File: src/rtl/vector_norm_unit.sv
// vector_norm_unit: sequential vector engine returning |a|^2, a.b or floor(sqrt(|a|^2)).
// One multiply-accumulate per cycle, then an optional bit-serial restoring sqrt.
// Ports:
//   clk, rst_n           clock (rising edge), asynchronous active-low reset
//   in_valid / in_ready  request handshake; mode, a_vec, b_vec sampled on accept
//   mode                 00 sum-sq, 01 dot, 10 norm, 11 illegal
//   a_vec, b_vec         packed signed vectors, element i at [i*DATA_W +: DATA_W]
//   abort                synchronous cancel of the current operation
//   out_valid/out_ready  result handshake; result and err held until accepted
//   result               signed ACC_W result (norm zero-extended)
//   err                  illegal-mode flag, qualified by out_valid
module vector_norm_unit #(
   parameter int unsigned VECTOR_LEN = 4,
   parameter int unsigned DATA_W     = 8,
   localparam int unsigned ACC_W     = 2*DATA_W + $clog2(VECTOR_LEN) + 1
) (
   input  logic                           clk,
   input  logic                           rst_n,
   input  logic                           in_valid,
   output logic                           in_ready,
   input  logic [1:0]                     mode,
   input  logic [VECTOR_LEN*DATA_W-1:0]   a_vec,
   input  logic [VECTOR_LEN*DATA_W-1:0]   b_vec,
   input  logic                           abort,
   output logic                           out_valid,
   input  logic                           out_ready,
   output logic signed [ACC_W-1:0]        result,
   output logic                           err
);

   localparam int unsigned VEC_W  = VECTOR_LEN*DATA_W;
   localparam int unsigned SQRT_W = (ACC_W+1)/2;
   localparam int unsigned RAD_W  = 2*SQRT_W;
   localparam int unsigned REM_W  = SQRT_W+2;
   localparam int unsigned PROD_W = 2*DATA_W;
   localparam int unsigned IDX_W  = (VECTOR_LEN > 1) ? $clog2(VECTOR_LEN) : 1;
   localparam int unsigned CNT_W  = $clog2(SQRT_W+1);

   typedef enum logic [1:0] {IDLE, MAC, SQRT, DONE} state_t;

   state_t                    state_q, state_n;
   logic [1:0]                mode_q, mode_n;
   logic [VEC_W-1:0]          a_q, a_n, b_q, b_n;
   logic signed [ACC_W-1:0]   acc_q, acc_n;
   logic [IDX_W-1:0]          idx_q, idx_n;
   logic [RAD_W-1:0]          rad_q, rad_n;
   logic [REM_W-1:0]          rem_q, rem_n;
   logic [SQRT_W-1:0]         root_q, root_n;
   logic [CNT_W-1:0]          cnt_q, cnt_n;
   logic signed [ACC_W-1:0]   result_q, result_n;
   logic                      err_q, err_n;
   logic                      in_ready_q, in_ready_n;
   logic                      out_valid_q, out_valid_n;

   logic signed [DATA_W-1:0]  a_el, m_el;
   logic signed [PROD_W-1:0]  prod;
   logic [REM_W-1:0]          rem_sh, trial;

   // Current MAC operands: a[idx] times either b[idx] (dot) or a[idx] (squares)
   always_comb begin
      a_el = a_q[int'(idx_q)*DATA_W +: DATA_W];
      m_el = (mode_q == 2'b01) ? b_q[int'(idx_q)*DATA_W +: DATA_W] : a_el;
      prod = PROD_W'(a_el) * PROD_W'(m_el);
   end

   // One restoring sqrt digit: bring down two radicand bits, try subtracting 4*root+1
   always_comb begin
      rem_sh = {rem_q[SQRT_W-1:0], rad_q[RAD_W-1 -: 2]};
      trial  = {root_q, 2'b01};
   end

   // Next-state and datapath updates
   always_comb begin
      state_n  = state_q;
      mode_n   = mode_q;
      a_n      = a_q;
      b_n      = b_q;
      acc_n    = acc_q;
      idx_n    = idx_q;
      rad_n    = rad_q;
      rem_n    = rem_q;
      root_n   = root_q;
      cnt_n    = cnt_q;
      result_n = result_q;
      err_n    = err_q;

      if (abort && state_q != IDLE) begin
         state_n = IDLE;
         err_n   = 1'b0;
      end else begin
         unique case (state_q)
            IDLE: begin
               if (in_valid && in_ready_q && !abort) begin
                  mode_n = mode;
                  a_n    = a_vec;
                  b_n    = b_vec;
                  acc_n  = '0;
                  idx_n  = '0;
                  if (mode == 2'b11) begin
                     state_n  = DONE;
                     result_n = '0;
                     err_n    = 1'b1;
                  end else begin
                     state_n = MAC;
                  end
               end
            end
            MAC: begin
               acc_n = acc_q + ACC_W'(prod);
               idx_n = idx_q + IDX_W'(1);
               if (idx_q == IDX_W'(VECTOR_LEN-1)) begin
                  if (mode_q == 2'b10) begin
                     state_n = SQRT;
                     rad_n   = RAD_W'($unsigned(acc_n));
                     rem_n   = '0;
                     root_n  = '0;
                     cnt_n   = '0;
                  end else begin
                     state_n  = DONE;
                     result_n = acc_n;
                     err_n    = 1'b0;
                  end
               end
            end
            SQRT: begin
               rad_n = rad_q << 2;
               if (rem_sh >= trial) begin
                  rem_n  = rem_sh - trial;
                  root_n = {root_q[SQRT_W-2:0], 1'b1};
               end else begin
                  rem_n  = rem_sh;
                  root_n = {root_q[SQRT_W-2:0], 1'b0};
               end
               cnt_n = cnt_q + CNT_W'(1);
               if (cnt_q == CNT_W'(SQRT_W-1)) begin
                  state_n  = DONE;
                  result_n = ACC_W'(root_n);
                  err_n    = 1'b0;
               end
            end
            DONE: begin
               if (out_ready) begin
                  state_n = IDLE;
                  err_n   = 1'b0;
               end
            end
            default: state_n = IDLE;
         endcase
      end

      in_ready_n  = (state_n == IDLE);
      out_valid_n = (state_n == DONE);
   end

   // State and datapath registers
   always_ff @(posedge clk or negedge rst_n) begin
      if (!rst_n) begin
         state_q     <= IDLE;
         mode_q      <= '0;
         a_q         <= '0;
         b_q         <= '0;
         acc_q       <= '0;
         idx_q       <= '0;
         rad_q       <= '0;
         rem_q       <= '0;
         root_q      <= '0;
         cnt_q       <= '0;
         result_q    <= '0;
         err_q       <= 1'b0;
         in_ready_q  <= 1'b1;
         out_valid_q <= 1'b0;
      end else begin
         state_q     <= state_n;
         mode_q      <= mode_n;
         a_q         <= a_n;
         b_q         <= b_n;
         acc_q       <= acc_n;
         idx_q       <= idx_n;
         rad_q       <= rad_n;
         rem_q       <= rem_n;
         root_q      <= root_n;
         cnt_q       <= cnt_n;
         result_q    <= result_n;
         err_q       <= err_n;
         in_ready_q  <= in_ready_n;
         out_valid_q <= out_valid_n;
      end
   end

   assign in_ready  = in_ready_q;
   assign out_valid = out_valid_q;
   assign result    = result_q;
   assign err       = err_q;

endmodule

File: config.mk
export PLATFORM = ihp-sg13g2
export DESIGN_NAME = vector_norm_unit
export DESIGN_NICKNAME = d
export VERILOG_FILES = /design/src/rtl/vector_norm_unit.sv
export SDC_FILE = /design/constraint.sdc
export NUM_CORES = 1
export LEC_CHECK = 0
export CAP_MARGIN = 25
export CORE_UTILIZATION = 40
export CTS_BUF_LIST = sg13g2_buf_4 sg13g2_buf_8
export CTS_CLUSTER_SIZE = 6
export DETAILED_ROUTE_END_ITERATION = 7
export DONT_BUFFER_PORTS = 1
export SLEW_MARGIN = 20
export SYNTH_ARGS = -nofsm -noshare
export SYNTH_HDL_FRONTEND = slang
export SYNTH_SLANG_ARGS = --single-unit
File: constraint.sdc
create_clock -name clk -period 4 [get_ports clk]
set_input_delay 0.8 -clock clk [delete_from_list [all_inputs] [get_ports clk]]
set_output_delay 0.8 -clock clk [all_outputs]
set_load 0.05 [all_outputs]
======== After elaboration in Yosys (flattened, before gate mapping) ========
Index checks and enable logic that the tools add are counted.
word-level totals
  flip-flop bits (word level) ............. 155
  output and inout port bits .............. 22
operators by class
  $add $sub $neg .......................... 4
  multiply operators ...................... 1
  $lt $le $gt $ge ......................... 1
  equality and inequality tests ........... 21
  shift-type cells ........................ 2
  mux-type cells .......................... 41
  bitwise operators ....................... 1
  reductions and logical operators ........ 15
operator list
  kind                                                   count
  19-bit 2-to-1 mux                                      6
  32-bit by 6-bit indexed part select with 8-bit output  2
  19-bit case mux with 3 select lines                    1
  10-bit 2-to-1 mux                                      5
  20-bit 2-to-1 mux                                      2
  10-bit case mux with 2 select lines                    2
  20-bit case mux with 2 select lines                    1
  19-bit case mux with 2 select lines                    1
  19-bit by 16-bit adder with 19-bit output              1
  3-bit != test (second input constant)                  6
  8-bit by 8-bit multiplier with 16-bit output           1
  2-bit 2-to-1 mux                                       7
  2-bit equality test (second input constant)            6
  12-bit greater-or-equal comparator                     1
  2-bit != test (second input constant)                  6
  10-bit subtractor                                      1
  1-bit 2-to-1 mux                                       9
  4-bit 2-to-1 mux                                       2
  8-bit 2-to-1 mux                                       1
  2-bit case mux with 4 select lines                     1
  4-bit case mux with 2 select lines                     1
  7-bit AND reduction                                    1
  3-bit AND reduction                                    2
  6-bit AND reduction                                    1
  other kinds (13)                                       19

======== Longest topological paths before layout ========
Gate-level depths: netlist of run 1.
  depth in word-level cells ............... 7
  depth in mapped cells ................... 28

======== Worst setup path before layout of run 1 ========
Ideal clock, no wire load.
  path kind ............................... register to register
  start ................................... register idx_q[0]
  end ..................................... register rad_q[17]
  arrival ................................. 3.443 ns
  data required time ...................... 3.883 ns
  slack ................................... 0.440 ns
  cell stages (with the launch flop) ...... 25
  buffers on the path ..................... 6
  period minus slack after synthesis ...... 3.560 ns
  path through ............................ dfrbpq_1 -> buf_8 -> buf_16 -> mux2_1 -> mux2_1 -> buf_2 -> and2_1 -> buf_1 -> xnor2_1 -> xnor2_1 -> xnor2_1 -> xor2_1 -> mux2_1 -> or4_1 -> buf_2 -> xnor2_1 -> xnor2_1 -> nor2_1 -> a221oi_1 -> o21ai_1 -> buf_4 -> a21oi_2 -> nor4_2 -> xor2_1 -> a21o_1
between the ends
  longest elaborated chain between the ends .. 7
  elaborated cells on any way between the ends .. 11
ends and longest elaborated chain
  what                                                                      line    RTL
  start: declaration                                                        45      logic [IDX_W-1:0] idx_q, idx_n;
  start signal: assignment                                                  178     idx_q <= idx_n;
  32-bit by 6-bit indexed part select with 8-bit output (on tied branches)  61, 62
  8-bit 2-to-1 mux                                                          62      m_el = (mode_q == 2'b01) ? b_q[int'(idx_q)*DATA_W +: DATA_W] : a_el;
  8-bit by 8-bit multiplier with 16-bit output                              63      prod = PROD_W'(a_el) * PROD_W'(m_el);
  19-bit by 16-bit adder with 19-bit output                                 109     acc_n = acc_q + ACC_W'(prod);
  20-bit 2-to-1 mux                                                         112     if (mode_q == 2'b10) begin
  20-bit 2-to-1 mux                                                         111     if (idx_q == IDX_W'(VECTOR_LEN-1)) begin
  20-bit case mux with 2 select lines                                       91      unique case (state_q)
  end signal: assignment                                                    179     rad_q <= rad_n;
  end: declaration                                                          46      logic [RAD_W-1:0] rad_q, rad_n;
Parallel ways exist; a longest one is shown, timed or not. The select of a mux whose other input is x is not followed.
A chain may end at the register's enable or synchronous reset.

======== Final worst setup path of run 1 ========
  start ................................... register idx_q[0]
  end ..................................... register acc_q[13]
between the ends
  longest elaborated chain between the ends .. 5
  elaborated cells on any way between the ends .. 6
ends and longest elaborated chain
  what                                                                      line    RTL
  32-bit by 6-bit indexed part select with 8-bit output (on tied branches)  61, 62
  8-bit 2-to-1 mux                                                          62
  8-bit by 8-bit multiplier with 16-bit output (*)                          63
  19-bit by 16-bit adder with 19-bit output (*)                             109
  19-bit case mux with 2 select lines (*)                                   91
  end signal: assignment                                                    177     acc_q <= acc_n;
  end: declaration                                                          44      logic signed [ACC_W-1:0] acc_q, acc_n;
Mark *: on every way between the ends. The rest lies on a longest branch, timed or not.

==> reports/results.ini, run 1 <==
[setup_path]
worst_ep_required_time_ns=4.18
critPathMaxFanout=7
crit_path_top_delay_cell=mux4_1
reg2reg_slack_ns=0.25
r2r-end=acc_q[13]$_DFFE_PN0P_
setup.worst_path.start_class=flop
setup.worst_path.class=reg2reg
crit_family=compound AO/OA/AOI/OAI gates
r2r-start=idx_q[0]$_DFFE_PN0P_
r2r_cells=25
worst_setup_path_end_kind=flop
cp_common_cell=o21ai_1
cp.arrival_ns=3.93
critPathMaxStageDelay_ns=0.28
cp_num_buf_inv=7

[route]
wire_per_inst_um=27.6
post-route-drc-count=0
wirelength_um=45900
viasPerCell=6.70
drtPass1Iterations=4
dr_total_vias=11200
antenna_left=0
drt-initial-drc-count=660

[die]
coreArea_mm2=0.0558
ioPinCount=93
num_rows=62
die-width_um=273
start_util_pct=40.7
fp.dieH_um=273
nWellTaps=0
die_area_mm2=0.0748

[finish]
area_growth_pct=5.91
antenna_cells=0
nNetsFinal=1732
fillCellCount=3440
drive_gt1_share_pct=6.79

[timing]
fin_crit_sh_pct=93.6
finalHoldViolCount=0
setup_viol_count_final=0
fin_skew_ns=0.00892
max_freq_mhz=267
drv_fanout=1
fin_crit_ns=3.75
slew_viol_final=0
worst_pin_slew_ns=0.493
holdWs_ns=0.290
slew_headroom_pct=80.3

[synth]
synthTopCellsByArea=dfrbpq_1, mux2_1, xnor2_1
yosysTopAreaCellShare_pct=33.4
synth.net_count=1667
ys_types=37
synth_flop_cell=dfrbpq_1
yosysTopAreaCell=dfrbpq_1
ys_seq_elements=155
synth_seq_area_share_pct=33.4
postSynthCellCount=1596
synth_area_mm2=0.0227
synth.avg_cell_area_um2=14.2
yosysWarnings=1
synthTopCellsByCount=nand2_1, o21ai_1, dfrbpq_1

[hold_path]
hold-path-endpoint=rad_q[0]$_DFFE_PN0P_
min_path_type=reg2reg
whs_path_depth=2
min-delay-start=rad_q[0]$_DFFE_PN0P_

[clock_tree]
clock_path_buffers=3
clkSinkCount=155
cts_buffers=49
clk_pin_slew_worst_paths_ns=0.03
cts_tree=built
ctsRootBufferMaster=buf_8
cts_hold_buf=0
clock_latency_ns=0.32
htreeDepth=5

[global_routing]
grt_max_degree=156
antenna_found_initial=0
grt_first_pass_wirelength_um=70100
grt.overflow.total=0
grt_pass1_vias=10700
globalRouteTotalUtil_pct=7.91

[run]
drv_cap=0

[run_status]
violations=fanout limit
outcome=finished, violations left

[placed_design]
portBuffers=0
hpwl_um=35200
place_congestion=0.515

per-layer routing:
layer | track usage [%] | wire length, um | part of all wire (%) | vias to the layer above
Metal4 | 0.281 | 1700 | 3.7 | 10
Metal1 | - | - | - | 5708
Metal2 | 19.4 | 24200 | 53 | 5146
Metal5 | 0 | 38 | 0.083 | -
Metal3 | 12.6 | 19900 | 43 | 290
cells in the final DEF (no fill, tap or decap), types with 7 or more instances in the layout:
master	count
a21o_1	31
a21oi_1	83
a21oi_2	7
a221oi_1	21
a22oi_1	53
and2_1	33
and3_1	8
buf_1	159
buf_2	24
buf_8	53
dfrbpq_1	154
inv_1	73
mux2_1	113
mux4_1	12
nand2_1	166
nand2b_1	22
nand3_1	58
nand3b_1	15
nand4_1	15
nor2_1	102
nor2b_1	13
nor3_1	28
nor4_1	8
o21ai_1	169
or2_1	20
or3_1	18
xnor2_1	121
xor2_1	49
flip-flops by register name (all words and copies together), names as in the netlist:
register,flops
a_q,32
acc_q,19
b_q,32
cnt_q,4
err,1
idx_q,2
in_ready,1
mode_q,2
out_valid,1
rad_q,20
rem_q,10
result,19
root_q,10
state_q,2
layout make-up:
class	instances	area [um^2]	share of cell area, %
Multi-Input combinational cell	1194	13400	55.6
Clock inverter	5	27.2	0.113
Sequential cell	155	7600	31.5
Timing Repair Buffer	192	1540	6.39
Clock buffer	49	1160	4.80
Inverter	69	377	1.57
worst max-delay path by stage:
stage	from	to	slack (ns)	cells after the start
6_report	idx_q[0]$_DFFE_PN0P_	acc_q[13]$_DFFE_PN0P_	0.25	25
5_1_grt	idx_q[0]$_DFFE_PN0P_	result[13]$_DFFE_PN0P_	-0.07	26
4_1_cts	idx_q[0]$_DFFE_PN0P_	acc_q[13]$_DFFE_PN0P_	0.04	23
3_5_place_dp	idx_q[0]$_DFFE_PN0P_	acc_q[18]$_DFFE_PN0P_	-0.05	23
3_3_place_gp	idx_q[0]$_DFFE_PN0P_	rad_q[18]$_DFFE_PN0P_	0.04	23
2_1_floorplan	idx_q[0]$_DFFE_PN0P_	rad_q[17]$_DFFE_PN0P_	0.44	24
tightest hold or removal path, stage by stage, from the launching register on:
cell and delay, ns:
dfrbpq_1 0.18, nand3_1 0.04, o21ai_1 0.04
cell families (layout without fill, tap and decap cells):
| family | Yosys count | count (layout) | synth area share, % |
|---|---|---|---|
| simple gates | 529 | 529 | 20.1 |
| buf+inv | 247 | 315 | 8.12 |
| xor+xnor | 170 | 170 | 10.9 |
| compound gates | 365 | 365 | 16.0 |
| mux | 130 | 130 | 11.4 |
| flops | 155 | 155 | 33.4 |
stage by stage:
step / instance area (um^2) / cells / util [%] / setup TNS (ns) / setup slack [ns]
final: 24100 / 1664 / 43.2 / 0 / 0.254
after global routing: 24100 / 1664 / 43.2 / -0.313 / -0.0651
after CTS: 23500 / 1604 / 42.1 / 0 / 0.0419
after detailed placement: 22300 / 1549 / 39.9 / -0.195 / -0.0460
after global placement: 22300 / 1549 / 39.9 / 0 / 0.0417
after floorplan: 22700 / 1596 / - / 0 / 0.440
timing repair:
action | 4_1_cts | 5_1_grt
gates resized for setup | 0 | 32
setup buffers | 1 | 60
pin swaps | 1 | 45
cloned | 0 | 0
endpoints found under the setup margin | 8 | 25
Power of run 1 is left out: the tool's default activity adds up to more than one toggle a clock period on the data nets, which glitch-free logic cannot reach.
==> inputs of run 2 (changes only) <==
--- a/config.mk
+++ b/config.mk
@@ -11,6 +11,7 @@
 export CTS_CLUSTER_SIZE = 6
 export DETAILED_ROUTE_END_ITERATION = 7
 export DONT_BUFFER_PORTS = 1
+export PLACE_DENSITY = 0.52
 export SLEW_MARGIN = 20
 export SYNTH_ARGS = -nofsm -noshare
 export SYNTH_HDL_FRONTEND = slang
==> run 2 against run 1 <==
  * The run still ends with fanout limit unresolved
  * Critical path depth increased by 2
  * Worst setup slack got worse by 0.045 ns
  * Sequential cell count unchanged
  * Count of clock-buffer cells in the layout unchanged
  * Hold slack improved by 0.0015 ns
  * Via count decreased by 2.0%
  * Cell area decreased by 0.25%
  * First-iteration DRC count decreased by 18%
  * Routed wire length increased by 1.5%
  * Cell count decreased by 0.72%
  * Non-clock buffer count decreased by 12
  * Largest cell class unchanged
==> reports/results.ini, run 2 (same netlist as run 1, synthesis figures left out) <==
[timing]
finalHoldViolCount=0
slew_viol_final=0
max_freq_mhz=264
setup_tns_ns=0
drv_fanout=1
setup_viol_count_final=0
fin_crit_ns=3.79
timing.final.ws_setup_ns=0.209
fin_crit_sh_pct=94.8
slew_headroom_pct=76.8
fin_skew_ns=0.0115
worst_pin_slew_ns=0.583

[route]
viasPerCell=6.61
drtPass1Iterations=4
dr_total_vias=10900
antenna_left=0
drt-initial-drc-count=543
wirelength_um=46600
post-route-drc-count=0
wire_per_inst_um=28.2

[finish]
largestRegisters=a_q: 32 flops, b_q: 32 flops, rad_q: 20 flops
antenna_cells=0
drive_gt1_share_pct=6.90
utilization_pct=43.0
final_common_cell=o21ai_1
final_area_mm2=0.0240
final_cell_mix=o21ai_1, nand2_1, dfrbpq_1
area_growth_pct=5.64
nNetsFinal=1720

[placed_design]
hpwl_um=36300
portBuffers=0
pre_cts_slack_ns=-0.141
placed_cell_area_mm2=0.0223
place_congestion=0.506

[global_routing]
grt.overflow.total=0
globalRouteTotalUtil_pct=8.20
antenna_found_initial=0
grt_first_pass_wirelength_um=72500
grt_pass1_vias=10900
grt_max_degree=156

[run]
drv_cap=0

[clock_tree]
clock_path_buffers=3
cts_buffers=49
htreeDepth=5
ctsRootBufferMaster=buf_8
cts_hold_buf=0
clock_latency_ns=0.31
clk_pin_slew_worst_paths_ns=0.03
clkSinkCount=155
cts_tree=built

[hold_path]
min_path_type=reg2reg
min-delay-start=root_q[9]$_DFFE_PN0P_

[die]
fp.dieH_um=273
ioPinCount=93
coreArea_mm2=0.0558
die_area_mm2=0.0748
die-width_um=273
num_rows=62
nWellTaps=0
start_util_pct=40.7

[setup_path]
crit_start=idx_q[0]$_DFFE_PN0P_
crit_path_top_delay_cell=mux4_1
critPathMaxStageDelay_ns=0.27
cp_num_buf_inv=9
worst_setup_path_end_kind=flop
reg2reg_slack_ns=0.21
r2r-start=idx_q[0]$_DFFE_PN0P_
setup.worst_path.start_class=flop
cp.arrival_ns=3.98
setup.worst_path.class=reg2reg
worst_ep_required_time_ns=4.19
cp_common_cell=buf_2
crit_family=compound AO/OA/AOI/OAI gates
critPathMaxFanout=8

[run_status]
violations=fanout limit
outcome=finished, violations left

run 2: tightest hold or removal path, delay by kind of cell, from the launching register on:
kind            cells  cell delay (ns)
compound gates      1             0.04
flops               1             0.17
simple gates        1             0.04
run 2: area by class of cell:
type                       instances  area [um^2]
fill                            3445        31800
multi-input combinational       1194        13400
sequential                       155         7600
timing repair buffer             180         1480
clock buffer                      49         1160
inverter                          69          377
clock inverter                     5         27.2
run 2: metal layers:
metal   global-route usage [%]  wire length, um  up-vias
Metal1                       -                -     5680
Metal4                  0.0689              946        2
Metal2                    19.6            24300     5056
Metal5                       0                4        -
Metal3                    13.6            21300      189
run 2: repair_timing:
item,CTS,global route
gates resized for setup,1,27
pin swaps,2,27
setup buffers,4,41
endpoints found under the setup margin,19,24
cloned,0,0
endpoints found under the hold margin,0,0
run 2: final timing paths:
kind                                         endpoint  depth (start not counted)
worst max-delay path            rad_q[17]$_DFFE_PN0P_                         27
worst min-delay path            root_q[9]$_DFFE_PN0P_                          2
worst max register to register  rad_q[17]$_DFFE_PN0P_                         27
worst min register to register  root_q[9]$_DFFE_PN0P_                          2
max in group asynchronous        acc_q[6]$_DFFE_PN0P_                          0
min in group asynchronous         out_valid$_DFF_PN0_                          0
run 2: stage by stage:
step | hold WS (ns) | instances
2_1_floorplan | 0.267 | 1596
3_3_place_gp | 0.279 | 1553
3_5_place_dp | 0.284 | 1553
4_1_cts | 0.291 | 1611
5_1_grt | 0.311 | 1652
6_report | 0.291 | 1652
Power of run 2 is left out for the same reason.
